## src/rtl/pipe_codec_pkg.sv

```systemverilog
// Shared constants, types and reference encoder for the pipelined stream codec.
package pipe_codec_pkg;

    localparam int WIDTH = 8;
    localparam int SKIP  = 3;
    localparam int INV3  = 171;

    typedef enum logic {
        WARMUP = 1'b0,
        RUN    = 1'b1
    } state_t;

    // e[n] from x[n-3], x[n-4], x[n-5], x[n-6]
    function automatic logic [WIDTH-1:0] enc_model(
        input logic [WIDTH-1:0] x0,
        input logic [WIDTH-1:0] x1,
        input logic [WIDTH-1:0] x2,
        input logic [WIDTH-1:0] x3
    );
        logic [WIDTH+3:0] s;
        s = 3 * {4'b0, x0} + {4'b0, x1} + 4 * {4'b0, x2} + {4'b0, x3};
        return WIDTH'(s);
    endfunction

endpackage

```

## src/rtl/pipe_inv_core.sv

```systemverilog
// Combinational inverse of the stream encoder: x = INV3 * (e - h1 - 4*h2 - h3).
module pipe_inv_core
    import pipe_codec_pkg::*;
#(
    parameter int W = pipe_codec_pkg::WIDTH
) (
    input  logic [W-1:0] i_e,
    input  logic [W-1:0] i_h1,
    input  logic [W-1:0] i_h2,
    input  logic [W-1:0] i_h3,
    output logic [W-1:0] o_x
);

    logic [W+1:0] w_t;
    logic [W+1:0] w_p;

    assign w_t = {2'b00, i_e} - {2'b00, i_h1}
               - {i_h2, 2'b00} - {2'b00, i_h3};
    assign w_p = {2'b00, W'(w_t)} * (W + 2)'(INV3);
    assign o_x = W'(w_p);

endmodule

```

## src/rtl/pipe_stream_decoder.sv

```systemverilog
// Stream decoder: warm-up alignment FSM, history registers, registered outputs.
module pipe_stream_decoder
    import pipe_codec_pkg::*;
#(
    parameter int WIDTH = pipe_codec_pkg::WIDTH
) (
    input  logic             clk,
    input  logic             rst,
    input  logic             enc_valid,
    input  logic [WIDTH-1:0] enc_data,
    input  logic             resync,
    output logic             dec_valid,
    output logic [WIDTH-1:0] dec_data,
    output logic             synced,
    output logic             sync_err
);

    localparam int CW = $clog2(SKIP + 1);

    if (WIDTH != 8) begin : g_width_chk
        $error("pipe_stream_decoder: only WIDTH=8 is supported");
    end

    state_t           r_state, w_state_nx, w_state_b;
    logic [CW-1:0]    r_cnt, w_cnt_nx, w_cnt_b;
    logic             r_err, w_err_nx, w_err_b;
    logic [WIDTH-1:0] r_h1, r_h2, r_h3;
    logic [WIDTH-1:0] w_h1_nx, w_h2_nx, w_h3_nx;
    logic             r_dv, w_dv_nx;
    logic [WIDTH-1:0] r_dd, w_dd_nx;
    logic [WIDTH-1:0] w_x;

    pipe_inv_core #(.W(WIDTH)) u_core (
        .i_e  (enc_data),
        .i_h1 (r_h1),
        .i_h2 (r_h2),
        .i_h3 (r_h3),
        .o_x  (w_x)
    );

    always_ff @(posedge clk or posedge rst) begin
        if (rst) begin
            r_state <= WARMUP;
            r_cnt   <= '0;
            r_err   <= 1'b0;
            r_h1    <= '0;
            r_h2    <= '0;
            r_h3    <= '0;
            r_dv    <= 1'b0;
            r_dd    <= '0;
        end else begin
            r_state <= w_state_nx;
            r_cnt   <= w_cnt_nx;
            r_err   <= w_err_nx;
            r_h1    <= w_h1_nx;
            r_h2    <= w_h2_nx;
            r_h3    <= w_h3_nx;
            r_dv    <= w_dv_nx;
            r_dd    <= w_dd_nx;
        end
    end

    always_comb begin
        // resync first rewinds to a clean warm-up, then the sample applies
        w_state_b  = resync ? WARMUP : r_state;
        w_cnt_b    = resync ? '0 : r_cnt;
        w_err_b    = resync ? 1'b0 : r_err;
        w_state_nx = w_state_b;
        w_cnt_nx   = w_cnt_b;
        w_err_nx   = w_err_b;
        w_h1_nx    = resync ? '0 : r_h1;
        w_h2_nx    = resync ? '0 : r_h2;
        w_h3_nx    = resync ? '0 : r_h3;
        w_dv_nx    = 1'b0;
        w_dd_nx    = r_dd;
        if (enc_valid) begin
            unique case (w_state_b)
                WARMUP: begin
                    w_err_nx = w_err_b | (enc_data != '0);
                    if (w_cnt_b == CW'(SKIP - 1)) begin
                        w_state_nx = RUN;
                    end else begin
                        w_cnt_nx = w_cnt_b + 1'b1;
                    end
                end
                RUN: begin
                    w_dv_nx = 1'b1;
                    w_dd_nx = w_x;
                    w_h1_nx = w_x;
                    w_h2_nx = r_h1;
                    w_h3_nx = r_h2;
                end
                default: ;
            endcase
        end
    end

    assign dec_valid = r_dv;
    assign dec_data  = r_dd;
    assign synced    = (r_state == RUN);
    assign sync_err  = r_err;

endmodule
```

## config.mk

```make
export PLATFORM = asap7
export DESIGN_NAME = pipe_stream_decoder
export DESIGN_NICKNAME = d
export VERILOG_FILES = /design/src/rtl/pipe_codec_pkg.sv /design/src/rtl/pipe_inv_core.sv /design/src/rtl/pipe_stream_decoder.sv
export SDC_FILE = /design/constraint.sdc
export NUM_CORES = 1
export LEC_CHECK = 0
export ABC_AREA = 1
export BUFFER_PORTS_ARGS = -buffer_cell BUFx2_ASAP7_75t_R
export CELL_PAD_IN_SITES_DETAIL_PLACEMENT = 0
export CELL_PAD_IN_SITES_GLOBAL_PLACEMENT = 1
export CORE_ASPECT_RATIO = 1.1
export CORE_MARGIN = 1
export CORE_UTILIZATION = 44
export CORNER = BC
export CTS_CLUSTER_DIAMETER = 8
export DETAILED_ROUTE_END_ITERATION = 16
export PLACE_DENSITY = 0.75
export SETUP_SLACK_MARGIN = 15.0
export SYNTH_ARGS = -nofsm -noshare
export SYNTH_HDL_FRONTEND = slang
export SYNTH_SLANG_ARGS = --single-unit
```

## constraint.sdc

```tcl
# times in ps, capacitances in fF
create_clock -name clk -period 518 [get_ports clk]
set_clock_uncertainty 20 [all_clocks]
set_input_delay 77.7 -clock clk [delete_from_list [all_inputs] [get_ports clk]]
set_output_delay 77.7 -clock clk [all_outputs]
set_load 0.5 [all_outputs]
```

==> impl_metrics.toml, run 1 <==
[logic_synthesis]
syn_avg_cell_area_um2 = 0.136
yosysWarnings = 1
seq_area_frac_synth = 0.353
synth_cell_types = 26
synth_top_cell_by_area = "DFFASRHQNx1"
synth_area_um2 = 39.8
netlist_top_cells_area = "DFFASRHQNx1 35%, FAx1 9.2%, INVx1 7.0%"
synth_top_area_frac = 0.353
ys_ff_latch = 37
netlist_instances = 293

[timing]
rsz0062_at_grt = "yes"
slew_headroom = 0.265
slew_viol_final = 0
finalCritPeriodShare = 1.00
min_period_ps = 519
setup_viol = 2
fmax_ghz = 1.93
max_slew.worst_pin.slew_ps = 235
finalHoldViolCount = 0
finalWorstSetupSlack_ps = -1.23

[setup_path]
critPathLaunchType = "register"
worstReg2RegStart = "r_h1[3]"
endpoint_kind = "register"
rrSetupSlack_ps = -1
crit_arrival_ps = 524
crit_required_ps = 522
crit_fanout = 3
setup.worst_path.class = "register to register"
rr_worst_depth = 21
r2r_end = "dec_data[7]"

[detailed_routing]
wl_um = 713
drt_iter0_markers = 109
drc_errors = 0
vias_per_cell = 5.91
vias = 2654
wl_m2_um = 267
top_layer = "M5"
dr.pass1.iters = 4
routed-wl-m3_um = 391
ant_nets = 0
wl_per_cell_um = 1.59
wl_m4_um = 35

[clock_network]
clkTransAtPathRegs_ps = 26
root_buffer = "BUFx2"
hold_buffers = 0
clk_path_buf_depth = 2
clock_latency_ps = 39
cts-buffers-inserted = 5
h-tree-depth = 2
cts_tree = "built"
cts.sinks = 37

[global_routing]
grt_first_pass_wirelength_mm = 1.21
grt_max_degree = 38
grt.overflow.total = 0
track_usage = 0.0701
grt_pass1_vias = 2512

[floorplan]
core_area_um2 = 87.7
die-area_um2 = 132
initial_core_util = 0.454
io_pins = 23
die_w_um = 11.1
die_h_um = 12.0
rows = 36

[power]
leakagePower_nw = 25.8
powerDensity_nw_per_um2 = 7660
ir_drop_mv = 2.14

[cells_and_area]
nets = 406
multiInputGateArea_um2 = 21.9
seq_area_um2 = 14.0
fin_util = 0.543
final_cell_mix = "62 x INVx1, 37 x DFFASRHQNx1, 37 x TIEHIx1"
instances_no_fill = 449
final_common_cell = "INVx1"
fillCellCount = 499
syn_to_final_growth_pct = 19.8
antenna_cells = 0
drive_above_1_share = 0.284

[flow_run]
max_cap_violations = 0

[status]
status = "complete, but fails checks"
violations = "negative setup slack"

[place]
io_buffers = 22
place_hpwl_um = 577
gp_congestion = 0.549
dpl.cell_count = 433

[worst_hold_path]
worstHoldPathCells = 2
hp-start = "r_h2[7]"
hold_path.class = "register to register"
min_to = "r_h2[7]"
-- sequential cells by signal, indices dropped and copies added, names as in the netlist --
register / flops
r_h1: 8
dec_valid: 1
synced: 1
r_h3: 8
r_h2: 8
sync_err: 1
dec_data: 8
r_cnt: 2
-- report_power, final --
part / leakage [nW] / internal (W) / total (W) / switching (W)
Clock: 0.603 / 0.0000320 / 0.0000689 / 0.0000369
Combinational: 21.3 / 0.000105 / 0.000204 / 0.0000990
Sequential: 3.84 / 0.0000865 / 0.0000921 / 0.00000564
-- worst max-delay path by stage --
| stage | startpoint | end | cells after the start |
|---|---|---|---|
| 2_1_floorplan | r_h1[3] | dec_data[7] | 20 |
| 3_3_place_gp | enc_data[1] | r_h1[7] | 19 |
| 3_5_place_dp | enc_data[1] | dec_data[7] | 19 |
| 4_1_cts | r_h1[3] | dec_data[7] | 20 |
| 5_1_grt | r_h1[3] | dec_data[7] | 21 |
| 6_report | r_h1[3] | dec_data[7] | 21 |
-- cell families after synthesis --
kind of cell / share of synthesized area
compound gates: 0.199
xor+xnor: 0.114
fa+ha+maj: 0.0924
buf+inv: 0.0971
flops: 0.353
other cells: 0.00110
simple gates: 0.144
-- metal layers --
layer / GRT usage / vias to the layer above
M4: 0.0115 / 24
M6: 0 / 0
M5: 0.0169 / 0
M2: 0.162 / 1520
M1: - / 1014
M7: 0 / -
M3: 0.149 / 96
-- critical path: stages, from the launching register on --
cell and delay, ps:
DFFASRHQNx1 45, INVx2 12, FAx1 51, FAx1 51
BUFx3 23, BUFx4f 14, OAI21x1 9, AOI21x1 11
AOI21x1 12, XOR2x2 30, AND3x1 20, NOR2x1 10
FAx1 44, XOR2x2 33, AND3x1 22, AOI21x1 12
INVx1 11, OAI21x1 10, NAND2x1 16, XNOR2x2 26
NOR2x2 9, OAI21x1 9
-- area by class of cell --
type,count,share of cell area
clock inverter,1,0.00214
tap,72,0.0441
timing repair buffer,51,0.0888
multi-input combinational,178,0.460
tie,37,0.0340
inverter,66,0.0618
clock buffer,7,0.0150
sequential,37,0.294
-- cells in the mapped netlist (all sizes together) --
library cell and n:
INV 66, DFFASRHQN 37, NOR2 23, XOR2 20
AO32 18, FA 18, NAND2 18, AO21 17
OAI21 15, AOI21 13, BUF 11, OA21 9
XNOR2 8, AND3 7, AND2 4, NAND3 4
AO22 1, OR2 1, OR4 1, OR5 1
TIEHI 1
-- stage by stage --
step | cell area, um2 | hold slack, ps | setup WS (ps) | power (W) | setup TNS (ps)
finish | 47.6 | 26.4 | -1.23 | 0.000365 | -1.92
global route | 47.6 | 27.9 | -15.8 | 0.000380 | -32.2
CTS | 47.0 | 26.6 | -3.14 | 0.000364 | -5.30
detailed placement | 46.0 | 26.1 | -19.3 | 0.000294 | -37.8
global placement | 46.0 | 25.3 | -13.3 | 0.000294 | -26.6
floorplan | 41.4 | 24.6 | -16.9 | 0.000253 | -33.7
-- timing repair --
item                       in CTS  in global routing
pin swaps                       9                 17
setup endpoints to repair       2                  6
setup buffers                   2                  6
gates resized for setup         1                  2
Note: power is estimated with default switching activity, not from simulation.
==> run 2, diff against run 1 <==
--- a/config.mk
+++ b/config.mk
@@ -11,11 +11,12 @@
 export CELL_PAD_IN_SITES_GLOBAL_PLACEMENT = 1
 export CORE_ASPECT_RATIO = 1.1
 export CORE_MARGIN = 1
-export CORE_UTILIZATION = 44
+export CORE_UTILIZATION = 45
 export CORNER = BC
+export CTS_BUF_LIST = BUFx2_ASAP7_75t_R BUFx4_ASAP7_75t_R BUFx8_ASAP7_75t_R
 export CTS_CLUSTER_DIAMETER = 8
 export DETAILED_ROUTE_END_ITERATION = 16
-export PLACE_DENSITY = 0.75
+export PLACE_DENSITY = 0.76
 export SETUP_SLACK_MARGIN = 15.0
 export SYNTH_ARGS = -nofsm -noshare
 export SYNTH_HDL_FRONTEND = slang
==> impl_metrics.toml, run 2 (same netlist as run 1, synthesis figures left out) <==
[status]
status = "complete, but fails checks"
violations = "negative setup slack"

[setup_path]
cpMaxStageDelayCell = "FAx1"
endpoint_kind = "register"
cp_top_family = "adder cells"
path_cells = "INVx2 > FAx1 > FAx1 > INVx1 > OAI21x1 > BUFx3 > AOI21x1 > NOR2x1 > BUFx3 > XOR2x2 > FAx1 > XOR2x2 > AND3x1 > AOI21x1 > INVx1 > OAI21x1 > NAND2x1 > XNOR2x2 > NOR2x2 > OAI21x1"
crit_arrival_ps = 528
critPathLaunchType = "register"
critPathBufInv = 5
worstReg2RegStart = "r_h2[1]"
setup.worst_path.class = "register to register"
crit_fanout = 6
crit_start = "r_h2[1]"
slowest_delay_ps = 53
crit_required_ps = 527

[clock_network]
hold_buffers = 0
clock_latency_ps = 39
cts.sinks = 37
root_buffer = "BUFx2"
cts_tree = "built"
clkTransAtPathRegs_ps = 28
cts-buffers-inserted = 5
h-tree-depth = 2
clk_path_buf_depth = 2
post_cts_resized = 0

[detailed_routing]
top_layer = "M5"
drc_errors = 0
ant_nets = 0
wl_m2_um = 266
wl_per_cell_um = 1.60
vias = 2630
wl_m4_um = 32
routed-wl-m3_um = 390
dr.pass1.iters = 3
vias_per_cell = 5.87
wl_um = 715
drt_iter0_markers = 110

[timing]
min_period_ps = 519
rsz0062_at_grt = "yes"
setup_viol = 2
finalWorstSetupSlack_ps = -0.947
fmax_ghz = 1.93
finalCritPeriodShare = 1.00
slew_headroom = 0.283
fin_setup_tns_ps = -1.71
finalHoldViolCount = 0
max_slew.worst_pin.slew_ps = 229
slew_viol_final = 0

[power]
powerDensity_nw_per_um2 = 7520
finalPower_w = 0.000356
leakagePower_nw = 25.3
ir_drop_mv = 2.07

[place]
gp_congestion = 0.578
dp_slack_ps = -19.3
io_buffers = 22
dpl.cell_count = 432
dpl_cell_area_um2 = 45.9
place_hpwl_um = 590

[worst_hold_path]
hold_path.class = "register to register"
hp-start = "r_h2[7]"

[floorplan]
die-area_um2 = 130
rows = 36
io_pins = 23
core_area_um2 = 86.6
initial_core_util = 0.459
die_h_um = 11.9
die_w_um = 11.0

[flow_run]
max_cap_violations = 0

[cells_and_area]
post-route-cell-area_um2 = 47.3
instances_no_fill = 448
fillCellCount = 494
nets = 405
final_cell_mix = "62 x INVx1, 37 x DFFASRHQNx1, 37 x TIEHIx1"
drive_above_1_share = 0.279
syn_to_final_growth_pct = 18.9
final_common_cell = "INVx1"
antenna_cells = 0

[global_routing]
grt.overflow.total = 0
track_usage = 0.0707
grt_pass1_vias = 2620
grt_first_pass_wirelength_mm = 1.18
grt_max_degree = 38
==> run 2: cell types whose count changed in the layout (fill, tap and decap cells not counted) <==
cell,change
BUFx3,+1
NAND2x2,-1
NAND2x1,+1
INVx5,-1
INVx3,+1
BUFx4f,-1
INVx4,+1
BUFx6f,-1
BUFx8,-1
==> run 2: path summary, 6_finish.rpt <==
| kind | slack [ps] | to | cells past startpoint |
|---|---|---|---|
| hold reg to reg | 26 | r_h3[7] | 2 |
| setup / recovery | -0.9 | r_h1[7] | 20 |
| max in group asynchronous | 369 | r_h1[5] | 2 |
| setup reg to reg | -0.9 | r_h1[7] | 20 |
| hold / removal | 26 | r_h3[7] | 2 |
| min in group asynchronous | 73 | r_h1[1] | 2 |
==> run 2: worst min-delay path, stage by stage, from the launching register on <==
cell and delay (ps):
DFFASRHQNx1 40, INVx1 7, AO32x1 16
==> run 2: routing by layer <==
layer  GRT usage  vias to the layer above
M1             -                     1013
M2         0.153                     1497
M3         0.157                       99
M4        0.0129                       21
M5        0.0190                        0
M6             0                        0
M7             0                        -
==> run 2: cell type report <==
class | count | area [um2] | area share
well taps | 72 | 2.10 | 0.0444
clock buffers | 6 | 0.539 | 0.0114
repair buffers | 50 | 4.05 | 0.0857
multi-input cells | 178 | 21.8 | 0.462
inverters | 66 | 2.95 | 0.0623
clock inverters | 2 | 0.160 | 0.00339
tie cells | 37 | 1.62 | 0.0342
flip-flops and latches | 37 | 14.0 | 0.297
==> run 2: through the flow <==
stage / hold slack (ps) / utilization
global placement: 25.5 / 0.530
detailed placement: 26.3 / 0.530
finish: 25.7 / 0.546
CTS: 25.4 / 0.541
floorplan: 24.6 / -
global route: 26.6 / 0.546
==> run 2: report_power, final <==
part           leakage, nW  internal [W]  total [W]  switching [W]
logic                 21.0      0.000102   0.000201      0.0000992
registers             3.84     0.0000865  0.0000924     0.00000588
clock network        0.484     0.0000241  0.0000623      0.0000382
total                 25.3      0.000212   0.000356       0.000143
==> run 2: what timing repair did <==
action | CTS | global route
pin swaps | 15 | 8
setup endpoints to repair | 2 | 6
setup buffers | 3 | 5
